This design was run with a modified .lib file in place of the original IHP SG13G2 PDK's. Gate delays, capacitances and power were changed (see the excerpt below), so these are not the results of the original IHP SG13G2. The PDK's .lef, .gds and wire RC files are unchanged.

<file path="config.mk">
export PLATFORM = ihp-sg13g2
export DESIGN_NAME = interrupt_acceptor
export DESIGN_NICKNAME = d
export VERILOG_FILES = /design/src/rtl/interrupt_acceptor.sv
export SDC_FILE = /design/constraint.sdc
export NUM_CORES = 1
export LEC_CHECK = 0
export ABC_AREA = 1
export BUFFER_PORTS_ARGS = -buffer_cell sg13g2_buf_2
export CAP_MARGIN = 20
export CORE_MARGIN = 25
export CORE_UTILIZATION = 40
export CTS_BUF_LIST = sg13g2_buf_8
export CTS_CLUSTER_DIAMETER = 50
export DETAILED_ROUTE_END_ITERATION = 10
export HOLD_SLACK_MARGIN = 0.15
export LIB_FILES = /design/modified/sg13g2_stdcell_typ_1p20V_25C.lib
export PLACE_DENSITY = 0.9
export SYNTH_ARGS = -nofsm -noshare
export SYNTH_HDL_FRONTEND = slang
export SYNTH_SLANG_ARGS = --single-unit
</file>
<file path="constraint.sdc">
create_clock -name MCLK -period 2.95 [get_ports MCLK]
set_clock_uncertainty 0.15 [all_clocks]
set_input_delay 0.295 -clock MCLK [delete_from_list [all_inputs] [get_ports MCLK]]
set_output_delay 0.295 -clock MCLK [all_outputs]
set_load 0.02 [all_outputs]
</file>
<file path="src/rtl/interrupt_acceptor.sv">
// rtl/interrupt_acceptor.sv - CPU-side interrupt acceptor running the MSP430 interrupt entry sequence
module interrupt_acceptor #(
    parameter logic [15:0] IVT_BASE  = 16'hFF80,
    parameter logic [5:0]  NMI_MIN   = 6'd61,
    parameter logic [5:0]  RESET_IDX = 6'd63
) (
    input  logic        MCLK,
    input  logic        RSTn,
    input  logic        req,
    input  logic [5:0]  IntAddr,
    input  logic        GIE,
    input  logic        instrBoundary,
    input  logic [15:0] PC,
    input  logic [15:0] SR,
    input  logic [15:0] SP,
    input  logic [15:0] memRdData,
    output logic        busy,
    output logic [15:0] memAddr,
    output logic [15:0] memWrData,
    output logic        memWrite,
    output logic        memRead,
    output logic [15:0] SPout,
    output logic        SPwrite,
    output logic [15:0] PCout,
    output logic        PCwrite,
    output logic [15:0] SRout,
    output logic        SRwrite,
    output logic        INTACK,
    output logic [5:0]  IntAddrAck
);

    typedef enum logic [2:0] {
        S_IDLE      = 3'd0,
        S_PUSH_PC   = 3'd1,
        S_PUSH_SR   = 3'd2,
        S_FETCH_VEC = 3'd3,
        S_LOAD_PC   = 3'd4,
        S_ACK       = 3'd5
    } state_t;

    state_t      state_q, state_d;
    logic [5:0]  vec_idx_q, vec_idx_d;
    logic        holdoff_q, holdoff_d;
    logic        accept;
    logic [15:0] sp_dec;

    assign sp_dec = SP - 16'd2;
    assign accept = req && instrBoundary && !holdoff_q && (GIE || (IntAddr >= NMI_MIN));

    always_ff @(posedge MCLK or negedge RSTn) begin
        if (!RSTn) begin
            state_q   <= S_IDLE;
            vec_idx_q <= 6'd0;
            holdoff_q <= 1'b0;
        end else begin
            state_q   <= state_d;
            vec_idx_q <= vec_idx_d;
            holdoff_q <= holdoff_d;
        end
    end

    always_comb begin
        state_d   = state_q;
        vec_idx_d = vec_idx_q;
        holdoff_d = holdoff_q;
        case (state_q)
            S_IDLE: begin
                // holdoff lasts exactly one IDLE cycle so a request dropped on the ACK edge is not re-taken
                holdoff_d = 1'b0;
                if (accept) begin
                    vec_idx_d = IntAddr;
                    state_d   = (IntAddr == RESET_IDX) ? S_FETCH_VEC : S_PUSH_PC;
                end
            end
            S_PUSH_PC:   state_d = S_PUSH_SR;
            S_PUSH_SR:   state_d = S_FETCH_VEC;
            S_FETCH_VEC: state_d = S_LOAD_PC;
            S_LOAD_PC:   state_d = S_ACK;
            S_ACK: begin
                holdoff_d = 1'b1;
                state_d   = S_IDLE;
            end
            default:     state_d = S_IDLE;
        endcase
    end

    always_comb begin
        busy       = (state_q != S_IDLE);
        memAddr    = 16'h0000;
        memWrData  = 16'h0000;
        memWrite   = 1'b0;
        memRead    = 1'b0;
        SPout      = 16'h0000;
        SPwrite    = 1'b0;
        PCout      = 16'h0000;
        PCwrite    = 1'b0;
        SRout      = 16'h0000;
        SRwrite    = 1'b0;
        INTACK     = 1'b0;
        IntAddrAck = 6'd0;
        case (state_q)
            S_PUSH_PC: begin
                memAddr   = sp_dec;
                memWrData = PC;
                memWrite  = 1'b1;
                SPout     = sp_dec;
                SPwrite   = 1'b1;
            end
            // the core has already taken the first SP decrement, so SP here is post-PC-push
            S_PUSH_SR: begin
                memAddr   = sp_dec;
                memWrData = SR;
                memWrite  = 1'b1;
                SPout     = sp_dec;
                SPwrite   = 1'b1;
            end
            S_FETCH_VEC: begin
                memAddr = IVT_BASE + {9'd0, vec_idx_q, 1'b0};
                memRead = 1'b1;
            end
            S_LOAD_PC: begin
                PCout   = memRdData;
                PCwrite = 1'b1;
                SRout   = (vec_idx_q == RESET_IDX) ? 16'h0000 : (SR & 16'h0040);
                SRwrite = 1'b1;
            end
            S_ACK: begin
                INTACK     = 1'b1;
                IntAddrAck = vec_idx_q;
            end
            default: ;
        endcase
    end

endmodule
</file>
<file path="ihp-sg13g2_excerpts/config.mk">
# Some lines of ihp-sg13g2/config.mk
# A value set with ?= is a default, which the design's own settings replace.
export DONT_USE_CELLS += \
sg13g2_lgcp_1 \
sg13g2_sighold \
sg13g2_slgcp_1 \
sg13g2_dfrbp_2
export MIN_ROUTING_LAYER    ?= Metal2
export MAX_ROUTING_LAYER    ?= Metal5
</file>
<file path="ihp-sg13g2_excerpts/tech.lef">
# Some lines of ihp-sg13g2/lef/sg13g2_tech.lef
LAYER Metal2
  TYPE ROUTING ;
  DIRECTION VERTICAL ;
  PITCH 0.48 ;
  WIDTH 0.20 ;
END Metal2
LAYER Metal3
  TYPE ROUTING ;
  DIRECTION HORIZONTAL ;
  PITCH 0.42 ;
  WIDTH 0.20 ;
END Metal3
LAYER Metal4
  TYPE ROUTING ;
  DIRECTION VERTICAL ;
  PITCH 0.48 ;
  WIDTH 0.20 ;
END Metal4
LAYER Metal5
  TYPE ROUTING ;
  DIRECTION HORIZONTAL ;
  PITCH 0.42 ;
  WIDTH 0.20 ;
END Metal5
# Some lines of ihp-sg13g2/lef/sg13g2_stdcell.lef
SITE CoreSite
  CLASS CORE ;
  SIZE 0.48 BY 3.78 ;
END CoreSite
</file>
<file path="ihp-sg13g2_excerpts/setRC.tcl">
# Some lines of ihp-sg13g2/setRC.tcl
# kohm/um and pF/um, for estimates until the routed wires are extracted.
set_layer_rc -layer Metal2 -resistance 2.53519E-03 -capacitance 1.69121E-04
set_layer_rc -layer Metal3 -resistance 1.54329E-03 -capacitance 1.82832E-04
set_layer_rc -layer Metal4 -resistance 6.31424E-04 -capacitance 1.66454E-04
set_layer_rc -layer Metal5 -resistance 6.84051E-04 -capacitance 8.57431E-05
set_wire_rc -signal -resistance 2.07259E-03 -capacitance 1.73072E-04
set_wire_rc -clock -resistance 2.48603E-03 -capacitance 1.44812E-04
</file>
<file path="ihp-sg13g2_excerpts/modified/cells.lib">
/* modified .lib: these are not the original PDK's values */
/* An excerpt, not the whole library; the values are the modified ones that the flow read. It holds,
   for a selection of cell families, the type with the most instances after synthesis of run 1. Some
   cells of the worst setup path after synthesis of run 1 are included. Some of that path's arcs
   have their delay table, with only the index points near the path's slews and loads. Where several
   tables fit an arc's edges, the slowest sets its delay; tables that set no delay on this path are
   left out. The other tables are samples, cut to their first index points. Other cells, attributes
   and tables are omitted. */
/* /design/modified/sg13g2_stdcell_typ_1p20V_25C.lib (modified) */
library (sg13g2_stdcell_typ_1p20V_25C) {
  delay_model : table_lookup;
  capacitive_load_unit (1,pf);
  leakage_power_unit : "1pW";
  time_unit : "1ns";
  voltage_unit : "1V";
  input_threshold_pct_fall : 50;
  input_threshold_pct_rise : 50;
  nom_voltage : 1.2;
  output_threshold_pct_fall : 50;
  output_threshold_pct_rise : 50;
  slew_lower_threshold_pct_fall : 20;
  slew_lower_threshold_pct_rise : 20;
  slew_upper_threshold_pct_fall : 80;
  slew_upper_threshold_pct_rise : 80;
  power_lut_template (POWER_7x7ds1) {
    variable_1 : input_transition_time;
    variable_2 : total_output_net_capacitance;
  }
  lu_table_template (TIMING_DELAY_7x7ds1) {
    variable_1 : input_net_transition;
    variable_2 : total_output_net_capacitance;
  }
  power_lut_template (passive_POWER_7x1ds1) {
    variable_1 : input_transition_time;
  }
  cell (sg13g2_a22oi_1) {
    area : 10.8486;
    cell_leakage_power : 81.9304;
    pin (Y) {
      direction : "output";
      function : "!((A1*A2)+(B1*B2))";
      timing () {
        related_pin : "A1";
        timing_sense : negative_unate;
        timing_type : combinational;
        cell_rise (TIMING_DELAY_7x7ds1) {
          index_1 ("0.0186, 0.0966, 0.174");
          index_2 ("0.001, 0.0234, 0.039");
          values ( \
            "0.0870612, 0.298735, 0.443943", \
            "0.132065, 0.352358, 0.498166", \
            "0.158827, 0.396992, 0.544104" \
          );
        }
      }
    }
    pin (A1) {
      direction : "input";
      capacitance : 0.00263807;
    }
    pin (A2) {
      direction : "input";
      capacitance : 0.00263134;
    }
    pin (B1) {
      direction : "input";
      capacitance : 0.00258219;
    }
    pin (B2) {
      direction : "input";
      capacitance : 0.00256308;
    }
  }
  cell (sg13g2_buf_1) {
    area : 7.2576;
    cell_leakage_power : 89.3568;
    pin (X) {
      direction : "output";
      function : "A";
      timing () {
        related_pin : "A";
        timing_sense : positive_unate;
        timing_type : combinational;
        cell_rise (TIMING_DELAY_7x7ds1) {
          index_1 ("0.0186, 0.0966");
          index_2 ("0.001, 0.0234");
          values ( \
            "0.0651082, 0.151063", \
            "0.108696, 0.195489" \
          );
        }
      }
    }
    pin (A) {
      direction : "input";
      capacitance : 0.00208232;
    }
  }
  cell (sg13g2_dfrbpq_1) {
    area : 48.9888;
    cell_leakage_power : 377.782;
    pin (Q) {
      direction : "output";
      function : "IQ";
      timing () {
        related_pin : "CLK";
        timing_sense : non_unate;
        timing_type : rising_edge;
        cell_rise (TIMING_DELAY_7x7ds1) {
          index_1 ("0.0186, 0.0966");
          index_2 ("0.001, 0.0234, 0.039");
          values ( \
            "0.135991, 0.192754, 0.230439", \
            "0.168678, 0.225941, 0.263727" \
          );
        }
      }
    }
    pin (CLK) {
      direction : "input";
      capacitance : 0.00196647;
      internal_power () {
        rise_power (passive_POWER_7x1ds1) {
          index_1 ("0.0186, 0.0966, 0.174");
          values ( \
            "0.0079537, 0.00767556, 0.00769457" \
          );
        }
      }
    }
    pin (D) {
      direction : "input";
      capacitance : 0.00100793;
    }
    pin (RESET_B) {
      direction : "input";
      capacitance : 0.00361153;
    }
    ff (IQ,IQN) {
      clear : "RESET_B'";
      clocked_on : "CLK";
      next_state : "D";
    }
  }
  cell (sg13g2_inv_1) {
    area : 5.4432;
    cell_leakage_power : 57.9629;
    pin (Y) {
      direction : "output";
      function : "!(A)";
      timing () {
        related_pin : "A";
        timing_sense : negative_unate;
        timing_type : combinational;
        cell_rise (TIMING_DELAY_7x7ds1) {
          index_1 ("0.0186, 0.0966");
          index_2 ("0.001, 0.0234, 0.039");
          values ( \
            "0.0193308, 0.0798031, 0.120449", \
            "0.0374434, 0.119736, 0.162001" \
          );
        }
      }
      internal_power () {
        related_pin : "A";
        rise_power (POWER_7x7ds1) {
          index_1 ("0.0186, 0.0966");
          index_2 ("0.001, 0.0234");
          values ( \
            "0.00141208, 0.00181585", \
            "0.00141167, 0.00159109" \
          );
        }
      }
    }
    pin (A) {
      direction : "input";
      capacitance : 0.00217926;
    }
  }
  cell (sg13g2_mux2_1) {
    area : 18.144;
    cell_leakage_power : 189.681;
    pin (X) {
      direction : "output";
      function : "(!S*A0)+(S*A1)";
      timing () {
        related_pin : "A0";
        timing_sense : positive_unate;
        timing_type : combinational;
        cell_rise (TIMING_DELAY_7x7ds1) {
          index_1 ("0.0186, 0.0966");
          index_2 ("0.001, 0.0234, 0.039");
          values ( \
            "0.0738744, 0.139909, 0.181417", \
            "0.107082, 0.173428, 0.215026" \
          );
        }
      }
    }
    pin (A0) {
      direction : "input";
      capacitance : 0.00247469;
    }
    pin (A1) {
      direction : "input";
      capacitance : 0.0025673;
    }
    pin (S) {
      direction : "input";
      capacitance : 0.00449478;
    }
  }
  cell (sg13g2_nand2_1) {
    area : 7.2576;
    cell_leakage_power : 50.3723;
    pin (Y) {
      direction : "output";
      function : "!(A*B)";
    }
    pin (A) {
      direction : "input";
      capacitance : 0.00204901;
    }
    pin (B) {
      direction : "input";
      capacitance : 0.00211447;
    }
  }
  cell (sg13g2_nand3_1) {
    area : 9.072;
    pin (Y) {
      direction : "output";
      function : "!(A*B*C)";
      timing () {
        related_pin : "A";
        timing_sense : negative_unate;
        timing_type : combinational;
        cell_fall (TIMING_DELAY_7x7ds1) {
          index_1 ("0.0966, 0.174, 0.3294");
          index_2 ("0.001, 0.0234");
          values ( \
            "0.0916352, 0.286547", \
            "0.113036, 0.333074", \
            "0.142753, 0.410793" \
          );
        }
      }
    }
    pin (A) {
      direction : "input";
      capacitance : 0.00204464;
    }
    pin (B) {
      direction : "input";
      capacitance : 0.00213674;
    }
    pin (C) {
      direction : "input";
      capacitance : 0.00211521;
    }
  }
  cell (sg13g2_nor2_1) {
    area : 7.2576;
    cell_leakage_power : 67.9973;
    pin (Y) {
      direction : "output";
      function : "!(A+B)";
      internal_power () {
        related_pin : "B";
        rise_power (POWER_7x7ds1) {
          index_1 ("0.0186, 0.0966");
          index_2 ("0.001, 0.0234");
          values ( \
            "0.00161027, 0.00191146", \
            "0.00155014, 0.00172886" \
          );
        }
      }
    }
    pin (A) {
      direction : "input";
      capacitance : 0.00234132;
    }
    pin (B) {
      direction : "input";
      capacitance : 0.00224768;
    }
  }
  cell (sg13g2_nor2_2) {
    area : 10.8864;
    pin (Y) {
      direction : "output";
      function : "!(A+B)";
      timing () {
        related_pin : "A";
        timing_sense : negative_unate;
        timing_type : combinational;
        cell_rise (TIMING_DELAY_7x7ds1) {
          index_1 ("0.0186, 0.0966");
          index_2 ("0.001, 0.0234");
          values ( \
            "0.0350612, 0.0945207", \
            "0.055828, 0.121839" \
          );
        }
      }
    }
    pin (A) {
      direction : "input";
      capacitance : 0.00446856;
    }
    pin (B) {
      direction : "input";
      capacitance : 0.00431533;
    }
  }
  cell (sg13g2_nor4_2) {
    area : 21.7728;
    pin (Y) {
      direction : "output";
      function : "!(A+B+C+D)";
      timing () {
        related_pin : "D";
        timing_sense : negative_unate;
        timing_type : combinational;
        cell_rise (TIMING_DELAY_7x7ds1) {
          index_1 ("0.0186, 0.0966, 0.174");
          index_2 ("0.001, 0.0468");
          values ( \
            "0.0554167, 0.302523", \
            "0.0770181, 0.325323", \
            "0.0929249, 0.349624" \
          );
        }
      }
    }
    pin (A) {
      direction : "input";
      capacitance : 0.00443434;
    }
    pin (B) {
      direction : "input";
      capacitance : 0.00440221;
    }
    pin (C) {
      direction : "input";
      capacitance : 0.00436749;
    }
    pin (D) {
      direction : "input";
      capacitance : 0.00426116;
    }
  }
  cell (sg13g2_o21ai_1) {
    area : 9.072;
    cell_leakage_power : 101.312;
    pin (Y) {
      direction : "output";
      function : "!((A1+A2)*B1)";
      timing () {
        related_pin : "A2";
        timing_sense : negative_unate;
        timing_type : combinational;
        cell_rise (TIMING_DELAY_7x7ds1) {
          index_1 ("0.0966, 0.174");
          index_2 ("0.001, 0.0234");
          values ( \
            "0.0773497, 0.221753", \
            "0.095517, 0.25238" \
          );
        }
      }
    }
    pin (A1) {
      direction : "input";
      capacitance : 0.00296696;
    }
    pin (A2) {
      direction : "input";
      capacitance : 0.00293973;
    }
    pin (B1) {
      direction : "input";
      capacitance : 0.00282447;
    }
  }
  cell (sg13g2_tielo) {
    area : 7.2576;
    cell_leakage_power : 50.9062;
    pin (L_LO) {
      direction : "output";
      function : "0";
    }
  }
  cell (sg13g2_xnor2_1) {
    area : 14.5152;
    cell_leakage_power : 163.604;
    pin (Y) {
      direction : "output";
      function : "!(A^B)";
    }
    pin (A) {
      direction : "input";
      capacitance : 0.00528448;
    }
    pin (B) {
      direction : "input";
      capacitance : 0.00478301;
    }
  }
  cell (sg13g2_xor2_1) {
    area : 14.5152;
    pin (X) {
      direction : "output";
      function : "(A^B)";
      timing () {
        related_pin : "B";
        timing_sense : positive_unate;
        timing_type : combinational;
        when : "!A";
        cell_fall (TIMING_DELAY_7x7ds1) {
          index_1 ("0.0966, 0.174");
          index_2 ("0.001, 0.0234");
          values ( \
            "0.152562, 0.237366", \
            "0.181469, 0.268407" \
          );
        }
      }
    }
    pin (A) {
      direction : "input";
      capacitance : 0.00540055;
    }
    pin (B) {
      direction : "input";
      capacitance : 0.00482747;
    }
  }
}
</file>
The following results are with the modified .lib, not the original.
==> After elaboration in Yosys (flattened, before gate mapping) <==
Cells that the tools add are included.
{ "totals": {"ff_bits": 10, "inputBits": 75, "out_inout_bits": 93, "elab_cells": 39} }
{ "classes": {"add_sub_neg": 2, "order_cmp": 1, "eq_ne": 8, "n_mux": 15, "n_reduce_logical": 10} }
{ "ops": {"columns": ["operator", "n"], "rows": [
  ["case mux 16 bit (2 select lines)", 2],
  ["two-way mux 16 bit", 2],
  ["subtractor 16 x 2 -> 16 bit (second input constant)", 1],
  ["case mux 3 bit (5 select lines)", 1],
  ["two-way mux 7 bit", 2],
  ["equality test 6 bit (second input constant)", 2],
  ["adder 8 x 8 -> 9 bit (first input constant)", 1],
  ["equality test 3 x 2 -> 1 bit (second input constant)", 2],
  ["equality test 3 bit (second input constant)", 2],
  ["greater-or-equal comparator 6 bit (second input constant)", 1],
  ["two-way mux 6 bit", 1],
  ["two-way mux 1 bit", 4],
  ["equality test 3 x 1 -> 1 bit (second input constant)", 1],
  ["logical AND 1 bit", 3],
  ["zero test 3 bit", 1],
  ["two-way mux 3 bit", 1],
  ["nonzero test 3 bit", 1],
  ["two-way mux 2 bit", 1],
  ["inequality test 2 bit (second input constant)", 1],
  ["case mux 1 bit (2 select lines)", 1],
  ["AND reduction 2 bit", 1],
  ["nonzero test 2 bit", 1],
  ["OR reduction 2 bit", 1],
  ["zero test 1 bit", 1],
  ["logical OR 1 bit", 1]
]} }

==> Depth between registers and ports, before layout <==
Gate-level depths: netlist of run 1.
{ "depth": {"word_depth": 5, "mapped_depth": 10, "mapped_depth_nobuf": 10} }

==> Worst setup path after synthesis of run 1 <==
No wires, ideal clock.
{ "synth_timing": {"path_type": "input to output", "from": "input port SP[1]", "to": "output port memAddr[13]", "t_arrival_ns": 1.323, "setup_slack_ns": 1.182, "path_stages": 8, "path_buffers": 0, "cell_sequence": "nor2_2 -> nand2_2 -> nor4_2 -> nand2_2 -> nor4_2 -> nand3_1 -> xor2_1 -> o21ai_1"} }
{ "synth_via": {"elab_chain_len": 2} }
{ "synth_lines": {"columns": ["item", "line_no", "text"], "rows": [
  ["start: declaration", "15", "input logic [15:0] SP,"],
  ["subtractor 16 x 2 -> 16 bit", "47", "assign sp_dec = SP - 16'd2;"],
  ["case mux 16 bit (2 select lines)", "101", "case (state_q)"],
  ["end: declaration", "18", "output logic [15:0] memAddr,"]
]} }
No other way between the ends.

==> Worst setup path in the final report of run 1 <==
Ends and elaborated chain as after synthesis.

==> Use of the excerpt's cells after synthesis of run 1 <==
{ "synth_cell_usage": {"columns": ["cell", "n", "area_um2"], "rows": [
  ["inv_1", 40, 217.7],
  ["nor2_1", 33, 239.5],
  ["buf_1", 25, 181.4],
  ["a22oi_1", 16, 173.6],
  ["o21ai_1", 14, 127.0],
  ["dfrbpq_1", 10, 489.9],
  ["nand2_1", 9, 65.3],
  ["xnor2_1", 6, 87.1],
  ["xor2_1", 4, 58.1],
  ["nand3_1", 4, 36.3],
  ["mux2_1", 3, 54.4],
  ["nor4_2", 2, 43.5],
  ["nor2_2", 1, 10.9],
  ["tielo", 1, 7.3],
  ["other types (9)", 43, 430.0],
  ["total", 211, 2222.0]
]} }

==> Cell delays on the worst setup path before layout of run 1 <==
No wires, ideal clock.
{ "synth_path_start": {"path_type": "input to output", "input_arrival_ns": 0.2950} }
{ "synth_arcs": {"columns": ["cell", "pins", "edge_in_out", "in_slew_ns", "fanout", "output_load_pF", "cell_delay_ns", "out_arrival_ns"], "rows": [
  ["nor2_2", "A to Y", "fall to rise", 0.0000, 2, 0.0062, 0.0437, 0.3387],
  ["nand2_2", "A to Y", "rise to fall", 0.0369, 4, 0.0136, 0.0814, 0.4201],
  ["nor4_2", "D to Y", "fall to rise", 0.0724, 3, 0.0109, 0.1240, 0.5441],
  ["nand2_2", "A to Y", "rise to fall", 0.1390, 2, 0.0089, 0.1033, 0.6474],
  ["nor4_2", "D to Y", "fall to rise", 0.0774, 3, 0.0090, 0.1148, 0.7622],
  ["nand3_1", "A to Y", "rise to fall", 0.1255, 3, 0.0090, 0.1730, 0.9352],
  ["xor2_1", "B to X", "fall to fall", 0.1485, 2, 0.0050, 0.1872, 1.1224],
  ["o21ai_1", "A2 to Y", "fall to rise", 0.0973, 1, 0.0200, 0.2001, 1.3225]
]} }
{ "synth_capture": {"t_arrival_ns": 1.3225, "t_required_ns": 2.5050, "setup_slack_ns": 1.1825} }

The following results are with the modified .lib, not the original.
==> metrics.md, run 1 <==
| Metric | Value |
|---|---|
| DIE WIDTH | 125 um |
| WHS Path Cells | 2 |
| Initial antenna violation count | 0 |
| Setup TNS | 0 ps |
| Area delta synth->final | 68.5% |
| Maximum fanout along the worst path | 4 |
| Final Hold Slack | 149 ps |
| Crit path depth | 10 |
| Clock transition at path regs | 30 ps |
| First-pass detailed-route iteration total | 4 |
| Largest net degree at the start of global routing | 9 |
| R2R Setup Slk | 1370 ps |
| CTS tree | built |
| Crit-path leading delay family | simple AND/OR/NAND/NOR gates |
| R2R cell count | 6 |
| Yosys reg bits | 10 |
| Ports | 168 |
| Max-slew violations | 0 |
| Initial DRC count | 111 |
| Core area | 5310 um^2 |
| Antenna diode count | 0 |
| Worst-Margin Slew | 254 ps |
| Worst Hold Class | flip-flop to flip-flop |
| Via count | 1739 |
| Final setup margin | 893 ps |
| GRT Total Usage | 0.0804 |
| Synthesized area | 2220 um^2 |
| # resized after CTS | 0 |
| Dpl hpwl | 8890 um |
| Clock Path Buffers | 2 |
| Buffers on Ports | 152 |
| CP Launch Type | primary input |
| Fmax | 486 MHz |
| Finish-stage setup viols | 0 |
| Data required, critical path | 2510 ps |
| First-pass GRT wire length | 13500 um |
| Number of cells produced by synthesis | 211 |
| Total Wirelength | 9690 um |
| Initial core utilization | 0.419 |
| Most common cell after layout, fill and taps aside | buf_2 |
| CTS buffer count | 3 |
| CP Class | primary input to primary output |
| Final Hold Fails | 0 |
| Critical-path top delay cell | nand3_1 |
| Max incr delay on CP | 210 ps |
| Dpl cell area | 3610 um^2 |
| Share of layout cells above drive strength 1 | 0.434 |
| Peak VDD IR | 3.41 mV |
| Avg Vias per Cell | 4.69 |
| Max-fanout violation count | 0 |
| Slew HR | 0.899 |
| LEAKAGE | 101 nW |
| Fillers | 305 |
| Row cnt | 19 |
| Clk sinks | 10 |
| Element type at the critical path end | primary output |
| Vias in the first global route | 1739 |
| Worst EP arrival | 1610 ps |
| Fin util | 0.705 |
| Crit path cell chain | buf_2 -> nor2_2 -> nand2_2 -> nor4_2 -> nand2_2 -> nor4_2 -> nand3_1 -> xor2_1 -> o21ai_1 -> buf_2 |
| Net count, final | 448 |
| RSZ-0062 raised after global routing | false |
| Post-route ant nets | 0 |
| CTS root buf | buf_8 |
| Most frequent cells in the layout | buf_2 (152), inv_1 (40), nor2_1 (33) |
| Max_cap viols | 0 |
| Cell variety after synth | 23 |
| DRC viols | 0 |
| Tap Cells | 0 |
| Fin crit period | 2060 ps |
| Synth warn | 1 |
| Worst-Skew Late Latency | 160 ps |
| Fin area | 3740 um^2 |
| Pwr per Cell Area | 335 nW/um^2 |
| Die height | 125 um |
| GRT Residual Overflow | 0 |
| Sequential share of the synthesized area | 0.220 |
| Die area | 15500 um^2 |
| Crit share post-route | 0.697 |
| Syn_area_per_cell | 10.5 um^2 |
| Worst slack, placed | 904 ps |
| Routed WL per cell | 26.1 um |
| Status | finished, final reports clean |
| RD Place Congestion | 0.652 |
| Crit path buffers/inverters | 2 |
| H-Tree Depth | 1 |
## state kept, by name, summed over array words and instances (netlist names)
register	count
vec_idx_q	6
state_q	3
holdoff_q	1
## area by class of cell
class | instances | area [um^2] | share of cell area
Multi-Input combinational cell | 135 | 1330 | 0.354
Clock buffer | 3 | 70.8 | 0.0189
Tie cell | 15 | 109 | 0.0291
Timing Repair Buffer | 168 | 1530 | 0.409
Sequential cell | 10 | 490 | 0.131
Inverter | 40 | 218 | 0.0581
## kinds of logic after synthesis
| kind of cell | after synthesis | share of synthesized area |
|---|---|---|
| AOI/OAI and AO/OA | 41 | 0.190 |
| xor gates and xnor gates | 10 | 0.0653 |
| and+or+nand+nor | 81 | 0.317 |
| muxes | 3 | 0.0245 |
| other | 1 | 0.00327 |
| DFF | 10 | 0.220 |
| buffers and inverters | 65 | 0.180 |
## power breakdown
| group | total [mW] | switching (mW) | internal, mW |
|---|---|---|---|
| combinational | 0.941 | 0.612 | 0.329 |
| sequential | 0.225 | 0.0266 | 0.198 |
| clock | 0.0874 | 0.0241 | 0.0632 |
## synthesized netlist by cell type
| cell | count | share of area |
|---|---|---|
| a21o_1 | 6 | 0.034 |
| nand3_1 | 4 | 0.016 |
| a22oi_1 | 16 | 0.078 |
| nor4_2 | 2 | 0.020 |
| mux2_1 | 3 | 0.024 |
| nor3_1 | 2 | 0.0082 |
| tielo | 1 | 0.0033 |
| inv_1 | 40 | 0.098 |
| o21ai_1 | 14 | 0.057 |
| nor2b_1 | 22 | 0.090 |
| nand2_1 | 9 | 0.029 |
| nor2_1 | 33 | 0.11 |
| nor2_2 | 1 | 0.0049 |
| buf_1 | 25 | 0.082 |
| nor3_2 | 1 | 0.0073 |
| nand2_2 | 2 | 0.0098 |
| xnor2_1 | 6 | 0.039 |
| nand4_1 | 1 | 0.0049 |
| xor2_1 | 4 | 0.026 |
| a21oi_1 | 5 | 0.020 |
| nand2b_1 | 1 | 0.0041 |
| nor4_1 | 3 | 0.015 |
| dfrbpq_1 | 10 | 0.22 |
## final timing paths
path / from / to
min in group asynchronous: RSTn / holdoff_q$_DFFE_PN0P_
max in group asynchronous: RSTn / vec_idx_q[4]$_DFFE_PN0P_
max reg2reg: holdoff_q$_DFFE_PN0P_ / vec_idx_q[4]$_DFFE_PN0P_
max: SP[1] / memAddr[13]
min reg2reg: vec_idx_q[0]$_DFFE_PN0P_ / vec_idx_q[0]$_DFFE_PN0P_
min: vec_idx_q[0]$_DFFE_PN0P_ / vec_idx_q[0]$_DFFE_PN0P_
## through the flow
step | cells | power [mW]
after floorplan | 225 | 0.747
after global placement | 364 | 1.13
after detailed placement | 364 | 1.15
after CTS | 371 | 1.26
after global routing | 371 | 1.36
final | 371 | 1.25
## tightest hold or removal path: stages, from the launching register on
cell	delay, ps
dfrbpq_1	160
inv_1	60
o21ai_1	50
## routing by layer
metal	vias up	wire (um)	part of all wire	global-route usage
Metal1	966	-	-	-
Metal2	754	5610	0.58	0.219
Metal3	19	3970	0.41	0.115
Metal4	0	110	0.011	0
Metal5	-	0	0	0
## timing repair
item	CTS	global route
hold buffers	4	0
hold endpoints to repair	4	0
setup buffers	0	0
Note: power is estimated with default switching activity, not from simulation.
==> run 2, diff against run 1 <==
--- a/config.mk
+++ b/config.mk
@@ -5,17 +5,17 @@
 export SDC_FILE = /design/constraint.sdc
 export NUM_CORES = 1
 export LEC_CHECK = 0
-export ABC_AREA = 1
+export ABC_AREA = 0
 export BUFFER_PORTS_ARGS = -buffer_cell sg13g2_buf_2
 export CAP_MARGIN = 20
 export CORE_MARGIN = 25
-export CORE_UTILIZATION = 40
+export CORE_UTILIZATION = 34
 export CTS_BUF_LIST = sg13g2_buf_8
 export CTS_CLUSTER_DIAMETER = 50
 export DETAILED_ROUTE_END_ITERATION = 10
 export HOLD_SLACK_MARGIN = 0.15
 export LIB_FILES = /design/modified/sg13g2_stdcell_typ_1p20V_25C.lib
-export PLACE_DENSITY = 0.9
+export PLACE_DENSITY = 0.79
 export SYNTH_ARGS = -nofsm -noshare
 export SYNTH_HDL_FRONTEND = slang
 export SYNTH_SLANG_ARGS = --single-unit
==> constraint.sdc (replaced) <==
create_clock -name MCLK -period 1.87 [get_ports MCLK]
set_clock_uncertainty 0.15 [all_clocks]
set_input_delay 0.187 -clock MCLK [delete_from_list [all_inputs] [get_ports MCLK]]
set_output_delay 0.187 -clock MCLK [all_outputs]
set_load 0.02 [all_outputs]
The following results are with the modified .lib, not the original.
==> metrics.md, run 2 <==
| Metric | Value |
|---|---|
| GRT Total Usage | 0.0720 (was 0.0804) |
| Die height | 133 um (was 125 um) |
| Post-synthesis mux area share | 0.0465 (was 0.0245) |
| Routed WL per cell | 27.7 um (was 26.1 um) |
| Synthesized area | 2340 um^2 (was 2220 um^2) |
| Top-area cell type share of the netlist area | 0.209 (was 0.220) |
| Initial antenna violation count | 0 (unchanged) |
| Cell variety after synth | 32 (was 23) |
| Fin area | 3880 um^2 (was 3740 um^2) |
| CTS root buf | buf_8 (unchanged) |
| Largest Register | vec_idx_q (unchanged) |
| Final Hold Fails | 0 (unchanged) |
| Synth warn | 1 (unchanged) |
| Commonest cells post-synth | buf_1 (29), nor2_1 (29), and2_1 (24), a22oi_1 (16), o21ai_1 (11) (was inv_1 (40), nor2_1 (33), buf_1 (25), nor2b_1 (22), a22oi_1 (16)) |
| Largest family of logic cells by synthesized area | simple AND/OR/NAND/NOR gates (unchanged) |
| Area delta synth->final | 65.7% (was 68.5%) |
| CP Launch Type | flip-flop (was primary input) |
| Fin crit period | 1790 ps |
| Layout Cells excl Fill | 367 (was 371) |
| Final setup margin | 84.4 ps (was 893 ps) |
| Worst-Skew Late Latency | 160 ps (about the same) |
| Max-slew violations | 0 (unchanged) |
| Number of cells produced by synthesis | 204 (was 211) |
| Data required, critical path | 1530 ps (was 2510 ps) |
| Worst Hold Class | flip-flop to flip-flop (unchanged) |
| Regs by FF count | vec_idx_q x6, state_q x3, holdoff_q x1 (unchanged) |
| Initial core utilization | 0.358 (was 0.419) |
| Fmax | 560 MHz |
| Syn_area_per_cell | 11.5 um^2 (was 10.5 um^2) |
| Compound-Gate Fraction of Synth Area | 0.182 (was 0.190) |
| Critical-path top delay cell | or4_1 (was nand3_1) |
| Top post-synthesis cells by area | dfrbpq_1 (21%), and2_1 (9.3%), buf_1 (9.0%), nor2_1 (9.0%), a22oi_1 (7.4%) (was dfrbpq_1 (22%), nor2_1 (11%), inv_1 (9.8%), nor2b_1 (9.0%), buf_1 (8.2%)) |
| H-Tree Depth | 1 (unchanged) |
| Most common cell after layout, fill and taps aside | buf_2 (unchanged) |
| Fillers | 391 (was 305) |
| Max incr delay on CP | 280 ps (was 210 ps) |
| Via count | 1805 (was 1739) |
| Maximum fanout along the worst path | 8 (was 4) |
| Worst EP arrival | 1450 ps (was 1610 ps) |
| DRC viols | 0 (unchanged) |
| Yosys reg bits | 10 (unchanged) |
| CP Class | flip-flop to primary output (was primary input to primary output) |
| Pwr per Cell Area | 407 nW/um^2 (was 335 nW/um^2) |
| Post-synthesis simple-gate area fraction | 0.379 (was 0.317) |
| Peak VDD IR | 3.26 mV (was 3.41 mV) |
| Buffers on Ports | 152 (unchanged) |
| Design Power | 1.58 mW (was 1.25 mW) |
| Yosys top cell by area | dfrbpq_1 (unchanged) |
| DIE WIDTH | 133 um (was 125 um) |
| Worst-Margin Slew | 338 ps (was 254 ps) |
| Largest net degree at the start of global routing | 9 (unchanged) |
| LEAKAGE | 163 nW (was 101 nW) |
| Clock Path Buffers | 2 (unchanged) |
| Max-fanout violation count | 0 (unchanged) |
| Most frequent cells in the layout | buf_2 (148), nor2_1 (29), and2_1 (24) (was buf_2 (152), inv_1 (40), nor2_1 (33)) |
| Dpl hpwl | 9090 um (was 8890 um) |
| Status | finished, final reports clean (unchanged) |
| Antenna diode count | 0 (unchanged) |
| Finish-stage setup viols | 0 (unchanged) |
| Dpl cell area | 3700 um^2 (was 3610 um^2) |
| Xor/xnor share of the synthesized area | 0.0557 (was 0.0653) |
| Crit-path leading delay family | simple AND/OR/NAND/NOR gates (unchanged) |
| Avg Vias per Cell | 4.92 (was 4.69) |
| Core area | 6550 um^2 (was 5310 um^2) |
| Crit share post-route | 0.955 |
| Vias in the first global route | 1762 (was 1739) |
| Ports | 168 (unchanged) |
| Die area | 17700 um^2 (was 15500 um^2) |
| Crit path cell chain | xnor2_1 -> or2_2 -> buf_1 -> or4_1 -> nand3_1 -> buf_2 (was buf_2 -> nor2_2 -> nand2_2 -> nor4_2 -> nand2_2 -> nor4_2 -> nand3_1 -> xor2_1 -> o21ai_1 -> buf_2) |
| Post-route ant nets | 0 (unchanged) |
| Tap Cells | 0 (unchanged) |
| CTS buffer count | 3 (unchanged) |
| Dominant synthesized flop cell | dfrbpq_1 (unchanged) |
| Share of layout cells above drive strength 1 | 0.422 (was 0.434) |
| Worst slack, placed | 199 ps (was 904 ps) |
| DP Cell Count | 355 (was 364) |
| First-pass detailed-route iteration total | 4 (unchanged) |
| Element type at the critical path end | primary output (unchanged) |
| Clk sinks | 10 (unchanged) |
| Crit path buffers/inverters | 2 (unchanged) |
| RD Place Congestion | 0.620 (was 0.652) |
| Initial DRC count | 92 (was 111) |
| Slew HR | 0.865 (was 0.899) |
| Max reg flops | 6 (unchanged) |
| Net count, final | 444 (was 448) |
| First-pass GRT wire length | 13800 um (was 13500 um) |
| GRT Residual Overflow | 0 (unchanged) |
| CTS tree | built (unchanged) |
| R2R Setup Slk | 460 ps (was 1370 ps) |
| Max_cap viols | 0 (unchanged) |
| Sequential share of the synthesized area | 0.209 (was 0.220) |
| Total Wirelength | 10200 um (was 9690 um) |
| Clock transition at path regs | 30 ps (about the same) |
| Row cnt | 21 (was 19) |
-- run 2: cell types whose count changed in the layout (fill, tap and decap cells not counted), moves of 4 or more --
cell,previous run,this run
nor2b_1,22,5
dlygate4sd2_1,0,4
buf_1,12,22
or4_1,0,4
and2_1,0,24
buf_2,152,148
inv_1,40,9
nor3_1,2,7
nor2_1,33,29
-- run 2: routing by layer --
metal | wire (um) | GRT usage | vias up | part of all wire
Metal4 | 23 | 0 | 0 | 0.0023
Metal2 | 5250 | 0.172 | 792 | 0.52
Metal1 | - | - | 999 | -
Metal3 | 4900 | 0.121 | 14 | 0.48
Metal5 | 0 | 0 | - | 0
-- run 2: what timing repair did --
action	CTS	global route
hold buffers	7	0
gates resized for setup	0	5
endpoints found under the setup margin	0	13
endpoints found under the hold margin	8	0
setup buffers	0	6
-- run 2: cell type report --
cell class	instances	area [um^2]	area share
multi-input combinational	153	1560	0.401
sequential	10	490	0.126
tie	15	109	0.0280
inverter	9	49.0	0.0126
timing repair buffer	177	1610	0.414
clock buffer	3	70.8	0.0182
-- run 2: worst paths after layout --
check,startpoint,to,cells past startpoint
setup / recovery,state_q[1]$_DFFE_PN0P_,memAddr[14],6
hold / removal,vec_idx_q[4]$_DFFE_PN0P_,vec_idx_q[4]$_DFFE_PN0P_,1
setup reg to reg,state_q[1]$_DFFE_PN0P_,state_q[1]$_DFFE_PN0P_,7
hold reg to reg,vec_idx_q[4]$_DFFE_PN0P_,vec_idx_q[4]$_DFFE_PN0P_,1
max in group asynchronous,RSTn,vec_idx_q[4]$_DFFE_PN0P_,3
min in group asynchronous,RSTn,vec_idx_q[1]$_DFFE_PN0P_,2
-- run 2: logic make-up after synthesis --
kind of cell,Yosys count
compound gates,40
xor+xnor,9
buf+inv,40
flops,10
mux,6
other cells,1
simple gates,98
-- run 2: report_power, final --
part	internal [mW]	total, mW	switching (mW)
Clock	0.0998	0.142	0.0416
Combinational	0.398	1.08	0.686
Sequential	0.297	0.358	0.0608
Total	0.794	1.58	0.788
-- run 2: metrics by stage --
step / hold WS (ps) / utilization / setup TNS [ps]
2_1_floorplan: 121 / - / 0
4_1_cts: 160 / 0.592 / 0
5_1_grt: 178 / 0.593 / -87.1
6_report: 160 / 0.593 / 0
3_3_place_gp: 147 / 0.564 / 0
3_5_place_dp: 151 / 0.564 / 0
==> run 3, diff against run 2 <==
--- a/config.mk
+++ b/config.mk
@@ -6,13 +6,13 @@
 export NUM_CORES = 1
 export LEC_CHECK = 0
 export ABC_AREA = 0
-export BUFFER_PORTS_ARGS = -buffer_cell sg13g2_buf_2
 export CAP_MARGIN = 20
 export CORE_MARGIN = 25
-export CORE_UTILIZATION = 34
+export CORE_UTILIZATION = 60
 export CTS_BUF_LIST = sg13g2_buf_8
 export CTS_CLUSTER_DIAMETER = 50
 export DETAILED_ROUTE_END_ITERATION = 10
+export DONT_BUFFER_PORTS = 1
 export HOLD_SLACK_MARGIN = 0.15
 export LIB_FILES = /design/modified/sg13g2_stdcell_typ_1p20V_25C.lib
 export PLACE_DENSITY = 0.79
The following results are with the modified .lib, not the original.
==> metrics.md, run 3 (same netlist as run 2, synthesis figures left out) <==
| Metric | Value |
|---|---|
| Layout Cells excl Fill | 227 (was 367) |
| Routed WL per cell | 39.4 um (was 27.7 um) |
| Final Hold Fails | 0 (unchanged) |
| Crit share post-route | 0.937 (was 0.955) |
| Fin area | 2630 um^2 (was 3880 um^2) |
| Tap Cells | 0 (unchanged) |
| CP Class | flip-flop to primary output (unchanged) |
| Finish-stage setup viols | 0 (unchanged) |
| Fin util | 0.702 (was 0.593) |
| CTS buffer count | 3 (unchanged) |
| H-Tree Depth | 1 (unchanged) |
| Largest net degree at the start of global routing | 11 (was 9) |
| Element type at the critical path end | primary output (unchanged) |
| Clock Path Buffers | 2 (unchanged) |
| Worst EP arrival | 1420 ps (was 1450 ps) |
| Avg Vias per Cell | 6.49 (was 4.92) |
| Net count, final | 304 (was 444) |
| Dpl cell area | 2360 um^2 (was 3700 um^2) |
| Core area | 3740 um^2 (was 6550 um^2) |
| Max-fanout violation count | 0 (unchanged) |
| CTS tree | built (unchanged) |
| RSZ-0062 raised after global routing | false |
| First-pass GRT wire length | 11500 um (was 13800 um) |
| Area delta synth->final | 12.1% (was 65.7%) |
| Fin crit period | 1750 ps (was 1790 ps) |
| Worst-Margin Slew | 307 ps (was 338 ps) |
| Antenna diode count | 0 (unchanged) |
| Clock transition at path regs | 30 ps (about the same) |
| Initial antenna violation count | 0 (unchanged) |
| Ports | 168 (unchanged) |
| Row cnt | 16 (was 21) |
| Largest Register | vec_idx_q (unchanged) |
| Max-slew violations | 0 (unchanged) |
| Clk sinks | 10 (unchanged) |
| Die area | 12700 um^2 (was 17700 um^2) |
| Worst-Skew Late Latency | 160 ps (about the same) |
| Dpl hpwl | 7820 um (was 9090 um) |
| Worst Hold Class | flip-flop to flip-flop (unchanged) |
| GRT Total Usage | 0.0872 (was 0.0720) |
| Total Wirelength | 8960 um (was 10200 um) |
| RD Place Congestion | 0.717 (was 0.620) |
| Max_cap viols | 0 (unchanged) |
| Regs by FF count | vec_idx_q x6, state_q x3, holdoff_q x1 (unchanged) |
| Share of layout cells above drive strength 1 | 0.0441 (was 0.422) |
| GRT Residual Overflow | 0 (unchanged) |
| Setup TNS | 0 ps (unchanged) |
| CP Launch Type | flip-flop (unchanged) |
| CTS root buf | buf_8 (unchanged) |
| Maximum fanout along the worst path | 8 (unchanged) |
| Data required, critical path | 1530 ps (about the same) |
| First-pass detailed-route iteration total | 4 (unchanged) |
| DIE WIDTH | 113 um (was 133 um) |
| Buffers on Ports | 0 (was 152) |
| Peak VDD IR | 5.05 mV (was 3.26 mV) |
| DRC viols | 0 (unchanged) |
| DP Cell Count | 209 (was 355) |
| Die height | 113 um (was 133 um) |
| Initial core utilization | 0.626 (was 0.358) |
| Post-route ant nets | 0 (unchanged) |
| Via count | 1473 (was 1805) |
| Vias in the first global route | 1265 (was 1762) |
| Most frequent cells in the layout | nor2_1 (29), buf_1 (29), and2_1 (24) (was buf_2 (148), nor2_1 (29), and2_1 (24)) |
| Pwr per Cell Area | 503 nW/um^2 (was 407 nW/um^2) |
| Initial DRC count | 104 (was 92) |
| Status | finished, final reports clean (unchanged) |
| Slew HR | 0.878 (was 0.865) |
| Max reg flops | 6 (unchanged) |
| LEAKAGE | 71.7 nW (was 163 nW) |
| Fmax | 570 MHz (was 560 MHz) |
-- run 3: changes by cell type in the layout (fill, tap and decap cells not counted) --
cell / previous run / this run
buf_2: 148 / 0
buf_1: 22 / 29
dlygate4sd2_1: 4 / 0
dlygate4sd3_1: 3 / 7
a21o_1: 7 / 5
a21o_2: 0 / 2
buf_8: 3 / 4
-- run 3: what timing repair did --
| item | 4_1_cts | 5_1_grt |
|---|---|---|
| endpoints found under the setup margin | 0 | 13 |
| endpoints found under the hold margin | 17 | 0 |
| resized for setup | 0 | 3 |
| hold buffers | 7 | 0 |
| setup buffers | 0 | 7 |
-- run 3: worst max-delay path: stages (launching register included) --
cell      delay (ps)
dfrbpq_1         210
xnor2_1          210
or2_2            220
buf_1            170
a21oi_1          120
a21o_2           320
-- run 3: final cells by class --
cell class,count,area [um^2]
clock buffer,3,70.8
inverter,9,49.0
multi-input combinational,153,1560
fill,175,1120
sequential,10,490
timing repair buffer,37,348
tie,15,109
-- run 3: final timing paths --
kind	start	endpoint	slack [ps]	cells after the start
worst max-delay path	state_q[1]$_DFFE_PN0P_	memAddr[6]	120	5
worst min-delay path	vec_idx_q[3]$_DFFE_PN0P_	vec_idx_q[3]$_DFFE_PN0P_	160	1
worst max register to register	state_q[2]$_DFFE_PN0P_	state_q[1]$_DFFE_PN0P_	570	6
worst min register to register	vec_idx_q[3]$_DFFE_PN0P_	vec_idx_q[3]$_DFFE_PN0P_	160	1
max in group asynchronous	RSTn	state_q[2]$_DFFE_PN0P_	770	2
min in group asynchronous	RSTn	vec_idx_q[0]$_DFFE_PN0P_	480	1
-- run 3: metrics by stage --
stage	total power [mW]	worst slack, ps	hold WS [ps]
floorplan	0.974	207	121
global placement	1.11	335	125
detailed placement	1.14	198	126
CTS	1.29	13.3	152
global route	1.41	41.9	175
finish	1.32	117	156
-- run 3: report_power, final --
| part | internal (mW) | switching, mW | total, mW |
|---|---|---|---|
| Sequential | 0.297 | 0.0644 | 0.361 |
| Clock | 0.0999 | 0.0435 | 0.143 |
| Combinational | 0.205 | 0.613 | 0.818 |
| Total | 0.601 | 0.721 | 1.32 |
-- run 3: per-layer routing --
metal   GRT usage  wire [um]  part of all wire
Metal3      0.141       4300              0.48
Metal5          0          0                 0
Metal2      0.217       4480              0.50
Metal4          0        170             0.019
